$ cat src/rtl/seq_div_pkg.sv
// seq_div_pkg: shared types and constants for the 16-by-8 sequential divider.
// Holds the controller state encoding, the default operand widths and the
// quotient value reported when the divisor is zero.
package seq_div_pkg;

    localparam int DIVIDEND_W_DEF = 16;
    localparam int DIVISOR_W_DEF  = 8;
    localparam int CNT_W_DEF      = 5;

    // Quotient reported for a divide-by-zero request (all ones).
    localparam logic [DIVIDEND_W_DEF-1:0] DBZ_QUOTIENT = 16'hFFFF;

    typedef enum logic [1:0] {
        IDLE = 2'd0,
        CALC = 2'd1,
        DONE = 2'd2
    } div_state_e;

endpackage

$ cat src/rtl/div_step.sv
// div_step: one restoring-division step, purely combinational.
// The incoming partial remainder is shifted left by one and takes the next
// dividend bit. If the divisor fits, it is subtracted and the quotient bit is 1.
module div_step #(
    parameter int DIVISOR_W = 8
) (
    input  logic [DIVISOR_W-1:0] prem_i,
    input  logic                 bit_i,
    input  logic [DIVISOR_W-1:0] divisor_i,
    output logic [DIVISOR_W-1:0] prem_o,
    output logic                 qbit_o
);

    logic [DIVISOR_W:0] trial;

    // Trial subtraction on the 9-bit shifted value. The difference always fits
    // in DIVISOR_W bits, so the subtraction is done on the low bits only.
    always_comb begin
        trial  = {prem_i, bit_i};
        prem_o = trial[DIVISOR_W-1:0];
        qbit_o = 1'b0;
        if (trial >= {1'b0, divisor_i}) begin
            prem_o = trial[DIVISOR_W-1:0] - divisor_i;
            qbit_o = 1'b1;
        end
    end

endmodule

$ cat src/rtl/seq_divider_16by8.sv
// seq_divider_16by8: sequential 16-by-8 restoring divider, one step per clock.
// A start in IDLE captures the operands, CALC runs sixteen steps through
// div_step, and DONE raises a one-cycle done pulse with registered results.
// Define SEQ_DIV_SIGNED_EN to treat operands as two's complement (the core
// still divides magnitudes; signs are fixed up when the result is loaded).
module seq_divider_16by8
    import seq_div_pkg::*;
#(
    parameter int DIVIDEND_W = DIVIDEND_W_DEF,
    parameter int DIVISOR_W  = DIVISOR_W_DEF,
    parameter int CNT_W      = CNT_W_DEF
) (
    input  logic                  clk,
    input  logic                  reset_a,
    input  logic                  start,
    input  logic [DIVIDEND_W-1:0] dividend,
    input  logic [DIVISOR_W-1:0]  divisor,
    output logic                  busy,
    output logic                  done_flag,
    output logic [DIVIDEND_W-1:0] quotient,
    output logic [DIVISOR_W-1:0]  remainder,
    output logic                  div_by_zero
);

    div_state_e            state_q;
    logic [CNT_W-1:0]      cnt_q;
    logic [DIVIDEND_W-1:0] dq_q;
    logic [DIVISOR_W-1:0]  prem_q;
    logic [DIVISOR_W-1:0]  dvs_q;
    logic [DIVIDEND_W-1:0] quotient_q;
    logic [DIVISOR_W-1:0]  remainder_q;
    logic                  dbz_q;
    logic                  busy_q;
    logic                  done_q;

    logic [DIVIDEND_W-1:0] dq_d;
    logic [DIVISOR_W-1:0]  prem_d;
    logic                  qbit;
    logic [DIVIDEND_W-1:0] dividendAbs;
    logic [DIVISOR_W-1:0]  divisorAbs;
    logic [DIVIDEND_W-1:0] resQuot;
    logic [DIVISOR_W-1:0]  resRem;

`ifdef SEQ_DIV_SIGNED_EN
    logic negQuot_q;
    logic negRem_q;
`endif

    div_step #(
        .DIVISOR_W (DIVISOR_W)
    ) u_step (
        .prem_i    (prem_q),
        .bit_i     (dq_q[DIVIDEND_W-1]),
        .divisor_i (dvs_q),
        .prem_o    (prem_d),
        .qbit_o    (qbit)
    );

`ifdef SEQ_DIV_SIGNED_EN
    // Operand magnitudes. The most negative values negate to themselves, which
    // read as unsigned are exactly their magnitudes (32768 and 128).
    always_comb begin
        dividendAbs = dividend;
        divisorAbs  = divisor;
        if (dividend[DIVIDEND_W-1]) begin
            dividendAbs = ~dividend + DIVIDEND_W'(1);
        end
        if (divisor[DIVISOR_W-1]) begin
            divisorAbs = ~divisor + DIVISOR_W'(1);
        end
    end
`else
    // Unsigned build: operands go straight into the core.
    always_comb begin
        dividendAbs = dividend;
        divisorAbs  = divisor;
    end
`endif

    // Next shift-register value and the final results formed on the last step.
    always_comb begin
        dq_d    = {dq_q[DIVIDEND_W-2:0], qbit};
        resQuot = dq_d;
        resRem  = prem_d;
`ifdef SEQ_DIV_SIGNED_EN
        if (negQuot_q) begin
            resQuot = ~dq_d + DIVIDEND_W'(1);
        end
        if (negRem_q) begin
            resRem = ~prem_d + DIVISOR_W'(1);
        end
`endif
    end

    // Controller FSM with registered outputs. The divide-by-zero path spends an
    // extra silent cycle in DONE so its done pulse lands two cycles after accept.
    always_ff @(posedge clk or negedge reset_a) begin
        if (!reset_a) begin
            state_q     <= IDLE;
            cnt_q       <= '0;
            dq_q        <= '0;
            prem_q      <= '0;
            dvs_q       <= '0;
            quotient_q  <= '0;
            remainder_q <= '0;
            dbz_q       <= 1'b0;
            busy_q      <= 1'b0;
            done_q      <= 1'b0;
`ifdef SEQ_DIV_SIGNED_EN
            negQuot_q   <= 1'b0;
            negRem_q    <= 1'b0;
`endif
        end else begin
            unique case (state_q)
                IDLE: begin
                    done_q <= 1'b0;
                    if (start) begin
                        busy_q <= 1'b1;
                        if (divisor == '0) begin
                            state_q     <= DONE;
                            quotient_q  <= DIVIDEND_W'(DBZ_QUOTIENT);
                            remainder_q <= dividend[DIVISOR_W-1:0];
                            dbz_q       <= 1'b1;
                        end else begin
                            state_q <= CALC;
                            dq_q    <= dividendAbs;
                            dvs_q   <= divisorAbs;
                            prem_q  <= '0;
                            cnt_q   <= '0;
`ifdef SEQ_DIV_SIGNED_EN
                            negQuot_q <= dividend[DIVIDEND_W-1] ^ divisor[DIVISOR_W-1];
                            negRem_q  <= dividend[DIVIDEND_W-1];
`endif
                        end
                    end
                end
                CALC: begin
                    dq_q   <= dq_d;
                    prem_q <= prem_d;
                    cnt_q  <= cnt_q + CNT_W'(1);
                    if (cnt_q == CNT_W'(DIVIDEND_W - 1)) begin
                        state_q     <= DONE;
                        quotient_q  <= resQuot;
                        remainder_q <= resRem;
                        dbz_q       <= 1'b0;
                        done_q      <= 1'b1;
                    end
                end
                DONE: begin
                    if (done_q) begin
                        state_q <= IDLE;
                        done_q  <= 1'b0;
                        busy_q  <= 1'b0;
                    end else begin
                        done_q <= 1'b1;
                    end
                end
                default: begin
                    state_q <= IDLE;
                    done_q  <= 1'b0;
                    busy_q  <= 1'b0;
                end
            endcase
        end
    end

    assign busy        = busy_q;
    assign done_flag   = done_q;
    assign quotient    = quotient_q;
    assign remainder   = remainder_q;
    assign div_by_zero = dbz_q;

endmodule
$ cat config.mk
export PLATFORM = asap7
export DESIGN_NAME = seq_divider_16by8
export DESIGN_NICKNAME = d
export VERILOG_FILES = /design/src/rtl/seq_div_pkg.sv /design/src/rtl/div_step.sv /design/src/rtl/seq_divider_16by8.sv
export SDC_FILE = /design/constraint.sdc
export NUM_CORES = 1
export LEC_CHECK = 0
export BUFFER_PORTS_ARGS = -buffer_cell BUFx2_ASAP7_75t_R
export CAP_MARGIN = 20
export CELL_PAD_IN_SITES_DETAIL_PLACEMENT = 0
export CELL_PAD_IN_SITES_GLOBAL_PLACEMENT = 1
export CORE_MARGIN = 1.5
export CORE_UTILIZATION = 42
export CORNER = BC
export DETAILED_ROUTE_END_ITERATION = 8
export PLACE_DENSITY_LB_ADDON = 0.2
export SETUP_SLACK_MARGIN = 2.0
export SLEW_MARGIN = 15
export SYNTH_ARGS = -nofsm -noshare
export SYNTH_HDL_FRONTEND = slang
export SYNTH_SLANG_ARGS = --single-unit
$ cat constraint.sdc
# times in ps, capacitances in fF
create_clock -name clk -period 230 [get_ports clk]
set_input_delay 23 -clock clk [delete_from_list [all_inputs] [get_ports clk]]
set_output_delay 23 -clock clk [all_outputs]
set_load 2 [all_outputs]
$ cat asap7_excerpts/config.mk
# From asap7/config.mk (excerpt)
# A value set with ?= is a default, which the design's own settings replace.
export DONT_USE_CELLS          = *x1p*_ASAP7* *xp*_ASAP7*
export DONT_USE_CELLS          += SDF* ICG*
export MIN_ROUTING_LAYER       ?= M2
export MIN_CLK_ROUTING_LAYER   ?= M4
export MAX_ROUTING_LAYER       ?= M7
$ cat asap7_excerpts/tech.lef
# From asap7/lef/asap7_tech_1x_201209.lef (excerpt)
LAYER M2
  TYPE ROUTING ;
  DIRECTION HORIZONTAL ;
  WIDTH 0.018 ;
  PITCH 0.045 0.036 ;
END M2
LAYER M3
  TYPE ROUTING ;
  DIRECTION VERTICAL ;
  PITCH 0.036 ;
  WIDTH 0.018 ;
END M3
LAYER M4
  TYPE ROUTING ;
  DIRECTION HORIZONTAL ;
  PITCH 0.048 ;
  WIDTH 0.024 ;
END M4
LAYER M5
  TYPE ROUTING ;
  DIRECTION VERTICAL ;
  PITCH 0.048 ;
  WIDTH 0.024 ;
END M5
LAYER M6
  TYPE ROUTING ;
  DIRECTION HORIZONTAL ;
  PITCH 0.064 ;
  WIDTH 0.032 ;
END M6
LAYER M7
  TYPE ROUTING ;
  DIRECTION VERTICAL ;
  PITCH 0.064 ;
  WIDTH 0.032 ;
  TYPE ROUTING ;
  DIRECTION VERTICAL ;
END M7
# From asap7/lef/asap7sc7p5t_28_R_1x_220121a.lef (excerpt)
SITE asap7sc7p5t
  CLASS CORE ;
  SIZE 0.054 BY 0.270 ;
END asap7sc7p5t
$ cat asap7_excerpts/setRC.tcl
# From asap7/setRC.tcl (excerpt)
# Resistance in kohm and capacitance in fF, per um of wire. Final timing uses extracted values instead.
set_layer_rc -layer M2 -resistance 4.62311E-02 -capacitance 1.84542E-01
set_layer_rc -layer M3 -resistance 3.63251E-02 -capacitance 1.53955E-01
set_layer_rc -layer M4 -resistance 2.03083E-02 -capacitance 1.89434E-01
set_layer_rc -layer M5 -resistance 1.93005E-02 -capacitance 1.71593E-01
set_layer_rc -layer M6 -resistance 1.18619E-02 -capacitance 1.76146E-01
set_layer_rc -layer M7 -resistance 1.25311E-02 -capacitance 1.47030E-01
set_wire_rc -signal -resistance 3.23151E-02 -capacitance 1.73323E-01
set_wire_rc -clock -resistance 5.13971E-02 -capacitance 1.44549E-01
$ cat asap7_excerpts/cells.lib
/* An excerpt, not the whole library; the values are those that the flow read. It holds, for a
   selection of cell families, the type with the most total area after synthesis of the first run.
   It also covers part of the worst setup path after layout of the first run. Delay tables are given
   for some arcs of that path. Of an arc's conditions, only those that set its delay on the path are
   kept. The other tables are samples, cut to their first index points. Units and nominal
   conditions, the same in each file, are given once. Other cells, attributes and tables are
   omitted. */
/* asap7/lib/NLDM/asap7sc7p5t_AO_RVT_FF_nldm_211120.lib.gz */
library (asap7sc7p5t_AO_RVT_FF_nldm_211120) {
  delay_model : table_lookup;
  capacitive_load_unit (1,ff);
  leakage_power_unit : "1pW";
  time_unit : "1ps";
  voltage_unit : "1V";
  input_threshold_pct_fall : 50;
  input_threshold_pct_rise : 50;
  nom_temperature : 0;
  nom_voltage : 0.77;
  output_threshold_pct_fall : 50;
  output_threshold_pct_rise : 50;
  slew_lower_threshold_pct_fall : 10;
  slew_lower_threshold_pct_rise : 10;
  slew_upper_threshold_pct_fall : 90;
  slew_upper_threshold_pct_rise : 90;
  operating_conditions (PVT_0P77V_0C) {
    process : 1;
    temperature : 0;
    voltage : 0.77;
  }
  power_lut_template (power_template_7x7_x1) {
    variable_1 : input_transition_time;
    variable_2 : total_output_net_capacitance;
  }
  cell (AO21x1_ASAP7_75t_R) {
    area : 0.08748;
    leakage_power () {
      value : 82.0151;
    }
    pin (Y) {
      direction : output;
      function : "(A1 * A2) + (B)";
      internal_power () {
        related_pin : "B";
        when : "(!A1 * !A2)";
        rise_power (power_template_7x7_x1) {
          index_1 ("5, 10, 20");
          index_2 ("0.72, 1.44, 2.88");
          values ( \
            "0.124563, 0.130423, 0.135505", \
            "0.118582, 0.123404, 0.128664", \
            "0.11508, 0.119451, 0.125006" \
          );
        }
      }
    }
    pin (A1) {
      direction : input;
      capacitance : 0.620008;
    }
    pin (A2) {
      direction : input;
      capacitance : 0.634173;
    }
    pin (B) {
      direction : input;
      capacitance : 0.634463;
    }
  }
}
/* asap7/lib/NLDM/asap7sc7p5t_INVBUF_RVT_FF_nldm_220122.lib.gz */
library (asap7sc7p5t_INVBUF_RVT_FF_nldm_211120) {
  cell (INVx1_ASAP7_75t_R) {
    area : 0.04374;
    leakage_power () {
      value : 32.6162;
    }
    pin (Y) {
      direction : output;
      function : "!A";
    }
    pin (A) {
      direction : input;
      capacitance : 0.683716;
    }
  }
}
/* asap7/lib/NLDM/asap7sc7p5t_OA_RVT_FF_nldm_211120.lib.gz */
library (asap7sc7p5t_OA_RVT_FF_nldm_211120) {
  cell (OA211x2_ASAP7_75t_R) {
    area : 0.11664;
    leakage_power () {
      value : 109.87;
    }
    pin (Y) {
      direction : output;
      function : "(A1 * B * C) + (A2 * B * C)";
    }
    pin (A1) {
      direction : input;
      capacitance : 0.541166;
    }
    pin (A2) {
      direction : input;
      capacitance : 0.570419;
    }
    pin (B) {
      direction : input;
      capacitance : 0.437017;
    }
    pin (C) {
      direction : input;
      capacitance : 0.447261;
    }
  }
}
/* asap7/lib/NLDM/asap7sc7p5t_SIMPLE_RVT_FF_nldm_211120.lib.gz */
library (asap7sc7p5t_SIMPLE_RVT_FF_nldm_250407) {
  lu_table_template (delay_template_7x7) {
    variable_1 : input_net_transition;
    variable_2 : total_output_net_capacitance;
  }
  cell (AND4x1_ASAP7_75t_R) {
    area : 0.10206;
    pin (Y) {
      direction : output;
      function : "(A * B * C * D)";
      timing () {
        related_pin : "D";
        timing_sense : positive_unate;
        timing_type : combinational;
        cell_rise (delay_template_7x7) {
          index_1 ("5, 10, 20, 40, 80, 160, 320");
          index_2 ("0.72, 1.44, 2.88, 5.76, 11.52, 23.04, 46.08");
          values ( \
            "21.5407, 24.4278, 29.2699, 37.665, 53.196, 83.5155, 143.911", \
            "22.1376, 25.022, 29.858, 38.2563, 53.791, 84.1086, 144.489", \
            "23.1777, 26.0617, 30.894, 39.2961, 54.8279, 85.1505, 145.556", \
            "24.6138, 27.5692, 32.4811, 40.9674, 56.5559, 86.8762, 147.269", \
            "26.7493, 29.7651, 34.758, 43.3363, 59.0565, 89.5232, 149.919", \
            "29.9204, 33.1069, 38.3001, 47.0652, 62.9146, 93.4259, 153.977", \
            "34.1975, 37.717, 43.3561, 52.6223, 68.9572, 99.7136, 160.329" \
          );
        }
      }
    }
    pin (A) {
      direction : input;
      capacitance : 0.65759;
    }
    pin (B) {
      direction : input;
      capacitance : 0.613859;
    }
    pin (C) {
      direction : input;
      capacitance : 0.612111;
    }
    pin (D) {
      direction : input;
      capacitance : 0.630056;
    }
  }
  cell (MAJx2_ASAP7_75t_R) {
    area : 0.13122;
    pin (Y) {
      direction : output;
      function : "(A * B) + (A * C) + (B * C)";
      timing () {
        related_pin : "C";
        timing_sense : positive_unate;
        timing_type : combinational;
        when : "(!A * B)";
        cell_fall (delay_template_7x7) {
          index_1 ("5, 10, 20, 40, 80, 160, 320");
          index_2 ("1.44, 2.88, 5.76, 11.52, 23.04, 46.08, 92.16");
          values ( \
            "19.4787, 22.0238, 26.22, 33.548, 47.25, 74.1126, 127.639", \
            "20.8327, 23.3755, 27.5774, 34.9111, 48.6112, 75.4806, 129.027", \
            "23.2751, 25.8125, 30.0167, 37.3536, 51.0621, 77.9285, 131.46", \
            "27.2151, 29.8201, 34.1, 41.498, 55.2253, 82.0925, 135.631", \
            "32.8908, 35.6421, 40.0452, 47.5941, 61.4261, 88.3516, 141.877", \
            "41.1653, 44.1324, 48.7748, 56.5461, 70.5465, 97.4658, 151.056", \
            "53.8078, 57.1327, 62.2559, 70.4565, 84.713, 111.675, 165.274" \
          );
        }
      }
    }
    pin (A) {
      direction : input;
      capacitance : 0.660089;
    }
    pin (B) {
      direction : input;
      capacitance : 1.2507;
    }
    pin (C) {
      direction : input;
      capacitance : 1.07706;
    }
  }
}
/* asap7/lib/NLDM/asap7sc7p5t_SEQ_RVT_FF_nldm_220123.lib */
library (asap7sc7p5t_SEQ_RVT_FF_nldm_220123) {
  power_lut_template (passive_power_template_7x1) {
    variable_1 : input_transition_time;
  }
  cell (DFFASRHQNx1_ASAP7_75t_R) {
    area : 0.37908;
    leakage_power () {
      value : 190.671;
    }
    pin (QN) {
      direction : output;
      function : "IQN";
    }
    pin (CLK) {
      direction : input;
      capacitance : 0.503152;
      internal_power () {
        when : "(!D * !RESETN * !SETN * !QN)";
        rise_power (passive_power_template_7x1) {
          index_1 ("5, 10");
          values ( \
            "0.3345, 0.32966" \
          );
        }
      }
    }
    pin (D) {
      direction : input;
      capacitance : 0.623429;
    }
    pin (RESETN) {
      direction : input;
      capacitance : 0.802909;
    }
    pin (SETN) {
      direction : input;
      capacitance : 1.16446;
    }
    ff (IQN,IQNN) {
      clear : "!SETN";
      clocked_on : "CLK";
      next_state : "!D";
      preset : "!RESETN";
    }
  }
}
Word-level counts from Yosys, hierarchy flattened
Cells that the tools add are included.
- register bits: 66
- output and inout port bits: 27
- word-level logic and storage cells: 65
- add/subtract/negate cells: 2
- order comparisons: 1
- equal/unequal tests: 8
- multiplexer cells: 34
- bitwise operators: 2
- reduce and logical (&&, ||, !) cells: 8
- operators with widths (operator ; number):
    $mux W16 ; 5
    $pmux W16 S2 ; 2
    $mux W8 ; 6
    $pmux W8 S2 ; 2
    $reduce_and A3 Y1 ; 4
    $mux W5 ; 2
    $ne A2 B2 Y1 const B ; 5
    $pmux W5 S2 ; 1
    $ge A9 B8 Y1 ; 1
    $logic_not A8 Y1 ; 1
    $mux W1 ; 8
    $mux W2 ; 4
    $sub A8 B8 Y8 ; 1
    $pmux W2 S3 ; 1
    $add A5 B1 Y5 const B ; 1
    $eq A5 B4 Y1 const B ; 1
    $pmux W1 S2 ; 2
    $reduce_and A4 Y1 ; 1
    $pmux W1 S3 ; 1
    $eq A2 B1 Y1 const B ; 1
    $eq A2 B2 Y1 const B ; 1
    $logic_not A2 Y1 ; 1
    $not A1 Y1 ; 2
    $reduce_bool A2 Y1 ; 1

Longest topological paths before layout
Gate-level depths: netlist of the first run.
- word-level depth: 4
- mapped depth: 9
- depth with buffers taken out: 9

By module
From an unflattened synthesis of the first run, not the netlist that was laid out.
- cell total of the unflattened synthesis: 392
- area total of the unflattened synthesis: 57.256 um^2
- modules (own cells, without submodules) (module ; instances ; cells each ; area an instance (um^2) ; sequential area each (um^2)):
    seq_divider_16by8 ; 1 ; 305 ; 47.502 ; 25.019
    div_step ; 1 ; 87 ; 9.754 ; 0.000

Worst setup path before layout of the first run
Ideal clock, no wire load.
- path kind: register to register
- from: register dvs_q[2]
- to: register remainder_q[0] (netlist: remainder[0])
- data arrival time: 207.7 ps
- data required time: 215.3 ps
- slack: 7.5 ps
- stages on the path, launching flop included: 8
- cells stage by stage: DFFASRHQNx1 INVx1 OA211x2 AOI221x1 AOI21x1 OAI21x1 AND4x1 OA31x2
- cells in the longest elaborated chain, start to end: 4
- ends and longest elaborated chain (element ; RTL line ; RTL):
    from (decl) ; seq_divider_16by8.sv:29 ; logic [DIVISOR_W-1:0] dvs_q;
    from (signal assigned) ; seq_divider_16by8.sv:127 ; dvs_q <= divisorAbs;
    $ge A9 B8 Y1 ; div_step.sv:22 ; if (trial >= {1'b0, divisor_i}) begin
    $mux W8 ; div_step.sv:22 ;
    $mux W8 ; seq_divider_16by8.sv:141 ; if (cnt_q == CNT_W'(DIVIDEND_W - 1)) begin
    $pmux W8 S2 ; seq_divider_16by8.sv:114 ; unique case (state_q)
    to (signal assigned) ; seq_divider_16by8.sv:122 ; remainder_q <= dividend[DIVISOR_W-1:0];
    to (signal assigned) ; seq_divider_16by8.sv:144 ; remainder_q <= resRem;
    to (decl) ; seq_divider_16by8.sv:31 ; logic [DIVISOR_W-1:0] remainder_q;
No other way between the ends. The select of a mux whose other input is x is not followed.
A chain may end at the register's enable or synchronous reset.

Final worst setup path of the first run
- from: register dvs_q[5]
- to: register remainder_q[0] (netlist: remainder[0])
The elaborated chain is that of the path after synthesis.

The excerpt's cells in the synthesized netlist of the first run
- cells by type (cell ; number ; area of all instances (um^2)):
    DFFASRHQNx1 ; 66 ; 25.019
    AO21x1 ; 33 ; 2.887
    INVx1 ; 64 ; 2.799
    OA211x2 ; 21 ; 2.449
    MAJx2 ; 3 ; 0.394
    AND4x1 ; 1 ; 0.102
    other types (30) ; 178 ; 19.435
    all cells ; 366 ; 53.086

Worst setup path after layout of the first run, arc by arc
With extracted wires. A load is pins plus wire; the timer also models wire resistance, so a delay can differ from the table's value at that load.
- path kind: register to register
- launch clock arrival: 46.2 ps
- arcs (cell ; timing arc ; edges ; input wire delay (ps) ; input slew (ps) ; fanout ; load (fF) ; cell delay (ps) ; output arrival (ps)):
    DFFASRHQNx1 ; CLK->QN ; rise->rise ; 0.0 ; 16.7 ; 3 ; 2.93 ; 49.7 ; 96.0
    INVx1 ; A->Y ; rise->fall ; 0.3 ; 28.0 ; 3 ; 2.19 ; 13.8 ; 110.0
    OR3x1 ; A->Y ; fall->fall ; 0.1 ; 17.6 ; 1 ; 1.29 ; 23.4 ; 133.4
    MAJx2 ; C->Y ; fall->fall ; 0.1 ; 11.7 ; 1 ; 0.55 ; 19.7 ; 153.2
    OA211x2 ; C->Y ; fall->fall ; 0.1 ; 6.8 ; 8 ; 6.48 ; 35.8 ; 189.1
    OAI21x1 ; B->Y ; fall->rise ; 0.8 ; 24.5 ; 5 ; 4.99 ; 16.4 ; 206.2
    AND4x1 ; D->Y ; rise->rise ; 0.6 ; 40.2 ; 2 ; 1.78 ; 28.7 ; 235.5
    OA31x2 ; A2->Y ; rise->rise ; 0.1 ; 17.3 ; 1 ; 0.67 ; 21.4 ; 257.1
- data arrival time: 257.1 ps
- data required time: 263.3 ps
- slack: 6.1 ps

==> results by group, run 1 <==
Run status
  – Status: finished, final reports clean

Critical path
  – Worst Setup Path Type: reg -> reg
  – Maximum net fanout on the critical path: 8
  – Cells along the critical path: INVx1 -> OR3x1 -> MAJx2 -> OA211x2 -> OAI21x1 -> AND4x1 -> OA31x2
  – Type of destination of the critical path: register
  – Critical path buffer and inverter count: 1
  – Crit path required time: 263 ps
  – Cell with the largest stage delay on the worst path: DFFASRHQNx1_ASAP7_75t_R
  – Register-to-Register Path Depth: 7
  – Arrival time at the worst endpoint: 257 ps
  – R2R Path End: remainder[0]
  – Max incr delay on CP: 50 ps
  – Cell class contributing the biggest share of worst-path delay: compound AO/OA/AOI/OAI gates
  – R2R setup slack: 6 ps
  – Startpoint Class: register
  – Worst flop-to-flop path startpoint: dvs_q[5]

STA
  – Transition time of the tightest slew-check pin: 134 ps
  – Number of failing setup endpoints in the final timing report: 0
  – Ratio of final minimum period to clock period: 0.973
  – Aggregate negative setup slack: 0 ps
  – Final critical path time including I/O delays and setup: 224 ps
  – Worst clock skew on the final layout: 2.75 ps
  – Max Slew Vio Count: 0
  – Hold violation total from the final report: 0
  – Unrepaired setup endpoints after global routing: no
  – Max_slew headroom: 0.583
  – Achievable frequency: 4470 MHz

Clock tree
  – Number of buffers created by CTS: 9
  – Worst skew pair latency: 46 ps
  – Clock-pin slew on the worst setup and hold paths: 17 ps
  – Root cell of the clock tree: BUFx4_ASAP7_75t_R
  – Clock tree from TritonCTS: done
  – Number of sinks handled by clock tree synthesis: 66
  – H-tree lvl count: 3
  – CTS Buffer Depth: 2

Drt
  – Antenna-violating nets left: 0
  – Total DRC errors in the routed layout: 0
  – Average routed wire per standard cell: 1.90 um
  – DR vias/cell: 6.49
  – Number of violations reported at the end of detailed-routing iteration 0: 131
  – Length of the first detailed-routing pass in iterations: 2
  – Detailed Route WL: 1.15 mm
  – Vias after detailed routing: 3919

Final layout
  – Share of final-layout standard cells stronger than drive strength 1: 0.356
  – Final Net Count: 546
  – Fraction of the core area covered by cells at the end of the flow: 0.534
  – Layout area overhead: 24.6%
  – Number of standard cells in the layout, taps in and fillers out: 604
  – ANT cells: 0

Die
  – Die outline area: 203 sq um
  – Die X: 14.2 um
  – Initial Util: 0.429
  – Top-level port count: 54
  – Core region area: 124 sq um
  – Die Span Y: 14.2 um
  – Standard-cell rows: 41

Place
  – GPL Wtd Cong: 0.518
  – Count of buffers inserted at the top-level ports: 53
  – Number of instances in the placed design: 575
  – DPL Wire Length: 859 um

Synthesis
  – Dominant cell type by area after synthesis: DFFASRHQNx1_ASAP7_75t_R
  – Total of warnings raised by yosys: 1
  – Share of async-settable or async-resettable flops after synthesis: 1.00
  – Distinct cell type count of the synthesized netlist: 36
  – Top-count cell post-synth: DFFASRHQNx1_ASAP7_75t_R
  – Post-Synthesis Cell Area: 53.1 sq um
  – Area fraction of the dominant cell type after synthesis: 0.471
  – Total of flip-flops plus latches after synthesis: 66
  – Number of cells produced by synthesis: 366
  – Most frequently used flop master after synthesis: DFFASRHQNx1_ASAP7_75t_R
  – Portion of the post-synthesis area used by sequential elements: 0.471
  – Most used standard cells in the synthesized netlist: DFFASRHQNx1_ASAP7_75t_R (66), INVx1_ASAP7_75t_R (64), AO21x1_ASAP7_75t_R (33)
  – Syn avg cell area: 0.145 sq um
  – Top cells by area, synth: DFFASRHQNx1_ASAP7_75t_R (47%), AO21x1_ASAP7_75t_R (5.4%), INVx1_ASAP7_75t_R (5.3%)

Global route
  – Largest net degree at the start of global routing: 35
  – GR M2 Demand/Resource: 0.173
  – M3 usage: 0.135
  – GRT busiest layer: M2
  – Residual overflow from global routing: 0
  – Total global routing track utilization: 0.0709
  – First-pass GRT wire length: 1.80 mm
  – Routing usage on M4: 0.0177
  – Vias in the first global route: 3656

Hold path
  – Hold Startpoint: dividend[2]
  – Number of stages on the worst hold path: 4
  – Path type of the worst min-delay path: in -> reg
  – Terminating pin of the worst hold path: dq_q[2]

Pwr
  – Power per cell area: 44100 nW/um^2
  – Worst-case vdd ir drop: 20100 uV
  – Static leakage: 0.0340 uW

Run
  – Number of maximum-capacitance constraint violations: 0
-- where the power goes --
| part | internal (uW) | leakage, uW | total (uW) | switching, uW |
|---|---|---|---|---|
| clock network | 178 | 0.00147 | 342 | 163 |
| registers | 742 | 0.00793 | 915 | 173 |
| logic | 882 | 0.0246 | 1660 | 780 |
| total | 1800 | 0.0340 | 2920 | 1120 |
-- worst min-delay path: cells and delay by family --
kind,cells,cell delay (ps)
buffers and inverters,3,22
AOI/OAI and AO/OA,1,15
-- layer usage --
metal,wire (um),part of all wire
M3,548,0.48
M4,82,0.071
M6,0,0
M2,477,0.42
M5,39,0.034
M7,0,0
-- registers in the layout, summed over array words and instances, names as in the netlist, 2 cells and up --
name       flops
state_q        2
cnt_q          5
prem_q         8
remainder      8
dq_q          16
quotient      16
dvs_q          8
-- metrics by stage --
step	instance area, sq um	total power, uW	hold WS (ps)	worst slack [ps]
2_1_floorplan	55.9	2210	6.10	7.55
3_3_place_gp	63.2	2530	39.3	7.16
3_5_place_dp	63.2	2540	39.5	5.68
4_1_cts	65.3	2880	0.0147	3.13
5_1_grt	66.1	3030	0.172	1.83
6_report	66.1	2920	1.35	6.13
-- layout make-up --
type / instances / area [sq um]
clock buffers: 12 / 1.56
clock inverters: 3 / 0.248
fillers: 727 / 57.6
inverters: 65 / 2.87
multi-input cells: 217 / 23.7
flip-flops and latches: 66 / 25.0
well taps: 82 / 2.39
tie cells: 66 / 2.89
repair buffers: 93 / 7.46
-- timing repair --
| item | CTS | global route |
|---|---|---|
| setup endpoints to repair | 0 | 6 |
| hold buffers | 4 | 5 |
| resized for setup | 0 | 1 |
| endpoints found under the hold margin | 5 | 5 |
| setup buffers | 0 | 4 |
-- worst max-delay path by stage --
| stage | slack, ps | to | from | cells past startpoint |
|---|---|---|---|---|
| after CTS | 3 | remainder[0] | dvs_q[6] | 7 |
| after global routing | 2 | remainder[0] | dvs_q[5] | 7 |
| after floorplan | 8 | remainder[0] | dvs_q[2] | 7 |
| after global placement | 7 | remainder[5] | divisor[5] | 9 |
| final | 6 | remainder[0] | dvs_q[5] | 7 |
| after detailed placement | 6 | remainder[0] | dvs_q[6] | 7 |
-- cell families after synthesis --
logic type                 share of synthesized area
and+or+nand+nor                                0.146
DFF                                            0.471
other                                       0.000824
adders and majority gates                     0.0113
buffers and inverters                         0.0838
AOI/OAI and AO/OA                              0.254
xor gates and xnor gates                      0.0332
-- layout by cell type (no fill, tap or decap), types with 2 or more instances in the layout --
cell | netlist | layout
TIEHIx1_ASAP7_75t_R | 1 | 66
NOR2x1_ASAP7_75t_R | 4 | 4
AND2x2_ASAP7_75t_R | 19 | 19
OA31x2_ASAP7_75t_R | 3 | 3
INVx2_ASAP7_75t_R | 1 | 2
DFFASRHQNx1_ASAP7_75t_R | 66 | 66
AO21x1_ASAP7_75t_R | 33 | 33
BUFx2_ASAP7_75t_R | 11 | 62
XOR2x2_ASAP7_75t_R | 2 | 2
AOI211x1_ASAP7_75t_R | 2 | 2
OR2x2_ASAP7_75t_R | 2 | 2
AO221x1_ASAP7_75t_R | 2 | 2
XNOR2x2_ASAP7_75t_R | 9 | 9
AO32x1_ASAP7_75t_R | 3 | 3
OR3x1_ASAP7_75t_R | 12 | 12
OA211x2_ASAP7_75t_R | 21 | 21
OA21x2_ASAP7_75t_R | 6 | 6
OAI21x1_ASAP7_75t_R | 7 | 8
MAJx2_ASAP7_75t_R | 3 | 3
NAND2x1_ASAP7_75t_R | 20 | 20
AND3x1_ASAP7_75t_R | 26 | 26
BUFx4_ASAP7_75t_R | 0 | 9
INVx1_ASAP7_75t_R | 64 | 63
INVx4_ASAP7_75t_R | 0 | 2
BUFx6f_ASAP7_75t_R | 3 | 4
AO222x2_ASAP7_75t_R | 7 | 7
OA22x2_ASAP7_75t_R | 3 | 3
AOI21x1_ASAP7_75t_R | 23 | 23
BUFx12_ASAP7_75t_R | 0 | 2
BUFx3_ASAP7_75t_R | 4 | 27
No activity file was read; power rests on OpenSTA's default activity.
==> run 2, diff against run 1 <==
- ABC_AREA: not set -> 1
- CORE_UTILIZATION: 42 -> 43
==> run 2 against run 1 <==
  * Non-clock buffer count rose by 30
  * Area after synthesis rose by 8.1%
  * Sequential cell count did not move
  * Combinational power rose by 25%
  * Critical endpoint is now prem_q[5]
  * Clock power fell by 1%
  * Count of clock-buffer cells in the layout rose by 1
  * Cell area rose by 9.6%
  * First-iteration DRC count fell by 58%
  * Sequential power fell by 1%
  * Clock skew rose by 0.45 ps
==> results by group, run 2 <==
Place
  – Count of buffers inserted at the top-level ports: 53
  – DPL Wire Length: 859 um
  – GPL Wtd Cong: 0.537

Synthesis
  – Total of flip-flops plus latches after synthesis: 66
  – Top-count cell post-synth: NOR2x1_ASAP7_75t_R
  – Most frequently used flop master after synthesis: DFFASRHQNx1_ASAP7_75t_R
  – Syn avg cell area: 0.137 sq um
  – Total of warnings raised by yosys: 1
  – Post-Synthesis Cell Area: 57.4 sq um
  – Share of async-settable or async-resettable flops after synthesis: 1.00
  – Area fraction of the dominant cell type after synthesis: 0.436
  – Distinct cell type count of the synthesized netlist: 29
  – Portion of the post-synthesis area used by sequential elements: 0.436
  – Number of cells produced by synthesis: 419
  – Most used standard cells in the synthesized netlist: NOR2x1_ASAP7_75t_R (71), INVx1_ASAP7_75t_R (68), DFFASRHQNx1_ASAP7_75t_R (66)
  – Dominant cell type by area after synthesis: DFFASRHQNx1_ASAP7_75t_R
  – Top cells by area, synth: DFFASRHQNx1_ASAP7_75t_R (44%), NOR2x1_ASAP7_75t_R (11%), AO21x1_ASAP7_75t_R (5.8%)

Critical path
  – Critical path buffer and inverter count: 2
  – Crit path required time: 271 ps
  – Maximum net fanout on the critical path: 6
  – Cell class contributing the biggest share of worst-path delay: simple AND/OR/NAND/NOR gates
  – Cell with the largest stage delay on the worst path: DFFASRHQNx1_ASAP7_75t_R
  – Startpoint Class: register
  – Worst Setup Path Type: reg -> reg
  – Max incr delay on CP: 47 ps
  – Type of destination of the critical path: register
  – Arrival time at the worst endpoint: 264 ps
  – Cells along the critical path: BUFx3 -> XOR2x1 -> NOR2x2 -> NAND2x1 -> INVx1 -> AOI21x1 -> OAI21x1 -> NAND2x2 -> NOR2x1 -> NOR2x1 -> OAI21x1

Clock tree
  – Number of sinks handled by clock tree synthesis: 66
  – Clock tree from TritonCTS: done
  – Worst skew pair latency: 47 ps
  – Clock-pin slew on the worst setup and hold paths: 16 ps
  – CTS Buffer Depth: 2
  – Root cell of the clock tree: BUFx4_ASAP7_75t_R
  – H-tree lvl count: 3
  – Number of buffers created by CTS: 9

Drt
  – Detailed Route WL: 1.14 mm
  – Number of violations reported at the end of detailed-routing iteration 0: 55
  – DR vias/cell: 5.97
  – Length of the first detailed-routing pass in iterations: 4
  – Total DRC errors in the routed layout: 0
  – Average routed wire per standard cell: 1.66 um
  – Antenna-violating nets left: 0
  – Vias after detailed routing: 4111

STA
  – Achievable frequency: 4500 MHz
  – Transition time of the tightest slew-check pin: 120 ps
  – Unrepaired setup endpoints after global routing: no
  – Number of failing setup endpoints in the final timing report: 0
  – Max Slew Vio Count: 0
  – Aggregate negative setup slack: 0 ps
  – Ratio of final minimum period to clock period: 0.966
  – Hold violation total from the final report: 0
  – Max_slew headroom: 0.624
  – Worst clock skew on the final layout: 3.20 ps
  – Final critical path time including I/O delays and setup: 222 ps

Die
  – Core region area: 130 sq um
  – Die outline area: 212 sq um
  – Die X: 14.6 um
  – Top-level port count: 54
  – Standard-cell rows: 42
  – Initial Util: 0.440
  – Die Span Y: 14.6 um

Global route
  – Residual overflow from global routing: 0
  – Largest net degree at the start of global routing: 36
  – First-pass GRT wire length: 1.86 mm
  – Vias in the first global route: 3867
  – Total global routing track utilization: 0.0682

Final layout
  – ANT cells: 0
  – Most common cell after layout, fill and taps aside: BUFx2_ASAP7_75t_R
  – Most frequent cells in the layout: BUFx2_ASAP7_75t_R (84), NOR2x1_ASAP7_75t_R (71), INVx1_ASAP7_75t_R (67), DFFASRHQNx1_ASAP7_75t_R (66), TIEHIx1_ASAP7_75t_R (66)
  – Fillers: 715
  – Area taken by multi-input logic gates: 27.5 sq um
  – Share of final-layout standard cells stronger than drive strength 1: 0.311
  – Layout area overhead: 26.3%
  – Final Net Count: 628
  – Fraction of the core area covered by cells at the end of the flow: 0.556
  – Total area of sequential cells: 25.0 sq um

Pwr
  – Relative contribution of the clock network to total power: 0.102
  – Sequential share of power: 0.272
  – Gate power share: 0.626
  – Worst-case vdd ir drop: 10300 uV
  – Static leakage: 0.0356 uW
  – Switching share of power: 0.445
  – Cell Int Power: 1840 uW
  – Sw power: 1480 uW
  – Final total power: 3320 uW
  – Power per cell area: 45800 nW/um^2

Run
  – Number of maximum-capacitance constraint violations: 0

Run status
  – Status: finished, final reports clean

Hold path
  – Path type of the worst min-delay path: in -> reg
run 2: changes by cell type in the layout (fill, tap and decap cells not counted), sizes merged, moves of 13 or more:
cell,before,now
AND2,19,2
BUF,105,136
NAND2,20,33
NOR2,4,78
OA21,6,19
OA211,21,0
OAI21,8,21
run 2: logic make-up after synthesis:
kind of cell | share of synthesized area
AO/OA/AOI/OAI | 0.214
XOR/XNOR | 0.0427
adder cells (fa/ha/maj) | 0.00356
buffers and inverters | 0.0846
flip-flops | 0.436
other | 0.000762
AND/OR/NAND/NOR | 0.219
run 2: path summary, 6_finish.rpt:
kind | from | to | slack [ps] | cells past startpoint
max reg2reg | prem_q[1] | prem_q[5] | 8 | 11
min | dividend[14] | dq_q[14] | 3 | 3
min reg2reg | quotient[15] | quotient[15] | 40 | 1
max in group asynchronous | reset_a | prem_q[3] | 149 | 3
min in group asynchronous | reset_a | quotient[1] | 4 | 2
max | prem_q[1] | prem_q[5] | 8 | 11
run 2: timing repair:
| action | in CTS | in global routing |
|---|---|---|
| hold buffers | 26 | 4 |
| gates resized for setup | 0 | 1 |
| setup buffers | 3 | 14 |
| endpoints found under the setup margin | 9 | 14 |
| endpoints found under the hold margin | 45 | 4 |
| pin swaps | 0 | 1 |
run 2: layout make-up:
class,count,area share
sequential,66,0.345
inverter,72,0.0448
tap,84,0.0338
clock inverter,3,0.00342
tie,66,0.0398
clock buffer,13,0.0217
timing repair buffer,123,0.133
multi-input combinational,262,0.379
run 2: power groups by stage:
| stage | clock (uW) | sequential (uW) | combinational, uW |
|---|---|---|---|
| CTS | 344 | 914 | 2010 |
| global route | 356 | 917 | 2190 |
| floorplan | 0 | 908 | 1680 |
| finish | 337 | 903 | 2080 |
| detailed placement | 0 | 929 | 1970 |
| global placement | 0 | 927 | 1960 |
run 2: metal layers:
layer / track usage / vias up / wire (um)
M6: 0 / 0 / 0
M4: 0.0198 / 39 / 84
M7: 0 / - / 0
M5: 0.0270 / 0 / 45
M1: - / 1617 / -
M3: 0.130 / 192 / 543
M2: 0.158 / 2263 / 470
run 2: worst min-delay path, delay by kind of cell:
family | cells | cell delay (ps)
compound gates | 2 | 28
buf+inv | 1 | 10
run 2: per-stage QoR:
step | setup slack [ps] | hold WS (ps) | cell area, sq um | cells
2_1_floorplan | 12.3 | 6.10 | 60.2 | 484
3_3_place_gp | 8.29 | 38.9 | 67.0 | 626
3_5_place_dp | 1.47 | 39.2 | 67.0 | 626
4_1_cts | 1.79 | 0.132 | 71.0 | 671
5_1_grt | 1.06 | 0.0447 | 72.5 | 689
6_report | 7.80 | 2.86 | 72.5 | 689
==> run 3, diff against run 2 <==
- clock period: 230 -> 180 ps (I/O delays scaled with it)
==> run 3 against run 2 <==
  * The run now ends with setup timing unresolved
  * Clock skew fell by 0.22 ps
  * Critical path depth shrank 1
  * Die area did not move
  * Non-clock buffer count increased by 46
  * Utilization up 4.5 points
==> results by group, run 3 (synthesis gave the netlist of run 2 again) <==
Run status
  – Status: finished with violations
  – Violations in the final reports: setup timing

Clock tree
  – Root cell of the clock tree: BUFx4_ASAP7_75t_R
  – Number of sinks handled by clock tree synthesis: 66
  – H-tree lvl count: 3
  – Worst skew pair latency: 47 ps
  – Number of buffers created by CTS: 9
  – Clock tree from TritonCTS: done
  – Clock-pin slew on the worst setup and hold paths: 17 ps
  – CTS Buffer Depth: 2

Drt
  – Detailed Route WL: 1.24 mm
  – Vias after detailed routing: 4335
  – Length of the first detailed-routing pass in iterations: 4
  – Average routed wire per standard cell: 1.68 um
  – Antenna-violating nets left: 0
  – Number of violations reported at the end of detailed-routing iteration 0: 44
  – Total DRC errors in the routed layout: 0
  – DR vias/cell: 5.89

STA
  – Final critical-path setup slack: -36.5 ps
  – Hold violation total from the final report: 0
  – Number of failing setup endpoints in the final timing report: 35
  – Min Hold Slack: 2.07 ps
  – Max Slew Vio Count: 0
  – Ratio of final minimum period to clock period: 1.20
  – Achievable frequency: 4620 MHz
  – Max_slew headroom: 0.755
  – Worst clock skew on the final layout: 2.98 ps
  – Transition time of the tightest slew-check pin: 78.5 ps
  – Unrepaired setup endpoints after global routing: yes
  – Final critical path time including I/O delays and setup: 217 ps

Final layout
  – Number of standard cells in the layout, taps in and fillers out: 736
  – Design Area, Final: 78.4 sq um
  – Most frequent cells in the layout: BUFx2_ASAP7_75t_R (91), BUFx3_ASAP7_75t_R (67), INVx1_ASAP7_75t_R (66), DFFASRHQNx1_ASAP7_75t_R (66), TIEHIx1_ASAP7_75t_R (66)
  – Layout area overhead: 36.6%
  – Final Net Count: 675
  – Share of final-layout standard cells stronger than drive strength 1: 0.388
  – ANT cells: 0
  – Most common cell after layout, fill and taps aside: BUFx2_ASAP7_75t_R

Die
  – Die outline area: 212 sq um
  – Die X: 14.6 um
  – Core region area: 130 sq um
  – Top-level port count: 54
  – Standard-cell rows: 42
  – Die Span Y: 14.6 um
  – Initial Util: 0.440

Critical path
  – Max incr delay on CP: 58 ps
  – Worst flop-to-flop path startpoint: prem_q[1]
  – Arrival time at the worst endpoint: 250 ps
  – Cells along the critical path: XOR2x1 -> NOR2x2 -> NAND2x1 -> BUFx3 -> OAI21x1 -> AOI21x1 -> NAND2x2 -> NOR2x1 -> NOR2x1 -> AOI21x1
  – Worst Setup Path Type: reg -> reg
  – Startpoint Class: register
  – Crit path required time: 213 ps
  – Type of destination of the critical path: register
  – Maximum net fanout on the critical path: 7
  – Launch point of the worst path: prem_q[1]
  – Cell class contributing the biggest share of worst-path delay: simple AND/OR/NAND/NOR gates
  – Critical path buffer and inverter count: 1
  – Cell with the largest stage delay on the worst path: DFFASRHQNx1_ASAP7_75t_R

Global route
  – Vias in the first global route: 4193
  – Largest net degree at the start of global routing: 23
  – Total global routing track utilization: 0.0741
  – First-pass GRT wire length: 2.01 mm
  – Residual overflow from global routing: 0

Pwr
  – Final total power: 4740 uW
  – Power per cell area: 60400 nW/um^2
  – Worst-case vdd ir drop: 16000 uV
  – Static leakage: 0.0412 uW

Place
  – Post-place instance area: 71.0 sq um
  – DPL Wire Length: 921 um
  – Number of instances in the placed design: 668
  – Count of buffers inserted at the top-level ports: 53
  – GPL Wtd Cong: 0.527

Run
  – Number of maximum-capacitance constraint violations: 0

Hold path
  – Hold Startpoint: dividend[2]
  – Path type of the worst min-delay path: in -> reg
[run 3: changes by cell type in the layout (fill, tap and decap cells not counted), moves of 2 or more]
cell | before | now
NOR2x1_ASAP7_75t_R | 71 | 58
NAND2x2_ASAP7_75t_R | 2 | 4
BUFx3_ASAP7_75t_R | 39 | 67
NOR2x2_ASAP7_75t_R | 7 | 20
NAND2x1_ASAP7_75t_R | 31 | 29
BUFx2_ASAP7_75t_R | 84 | 91
BUFx6f_ASAP7_75t_R | 1 | 12
[run 3: timing repair]
item / CTS / global route
endpoints found under the setup margin: 37 / 40
setup buffers: 6 / 9
resized for setup: 14 / 25
cloned: 4 / 0
hold buffers: 36 / 0
endpoints found under the hold margin: 52 / 0
pin swaps: 15 / 21
[run 3: layout make-up]
type	instances	area, sq um
tap	84	2.45
inverter	72	3.37
timing repair buffer	169	14.4
multi-input combinational	262	28.5
clock buffer	13	1.47
fill	731	52.1
sequential	66	25.0
timing repair inverter	1	0.0729
tie	66	2.89
clock inverter	3	0.262
[run 3: worst paths after layout]
check	end	slack, ps	cells after the start
max in group asynchronous	dq_q[12]	134	4
hold / removal	dq_q[2]	2	4
hold reg to reg	quotient[15]	40	1
setup reg to reg	remainder[2]	-37	10
setup / recovery	remainder[2]	-37	10
min in group asynchronous	quotient[7]	6	4
[run 3: worst reg2reg max path: cells and delay by family, from the launching register on]
kind	cells	stage delay (ps)
simple gates	5	70
flops	1	58
compound gates	3	33
xor+xnor	1	27
buf+inv	1	15
[run 3: routing by layer]
metal,track usage,share of wire,vias up,wire length (um)
M1,-,-,1709,-
M2,0.166,0.40,2401,496
M3,0.148,0.49,190,607
M4,0.0247,0.075,35,93
M5,0.0242,0.031,0,38
M6,0,0,0,0
M7,0,0,-,0
[run 3: per-stage QoR]
step                      setup TNS, ps   util  setup slack (ps)
final                              -904  0.601             -36.5
after global routing              -1143  0.601             -42.3
after CTS                          -743  0.587             -36.7
after detailed placement           -746  0.545             -38.7
after global placement             -655  0.545             -35.0
after floorplan                    -749      -             -35.0
[run 3: report_power, final]
| group | internal [uW] | switching, uW |
|---|---|---|
| clock network | 206 | 214 |
| logic | 1520 | 1630 |
| registers | 951 | 207 |
| total | 2680 | 2060 |
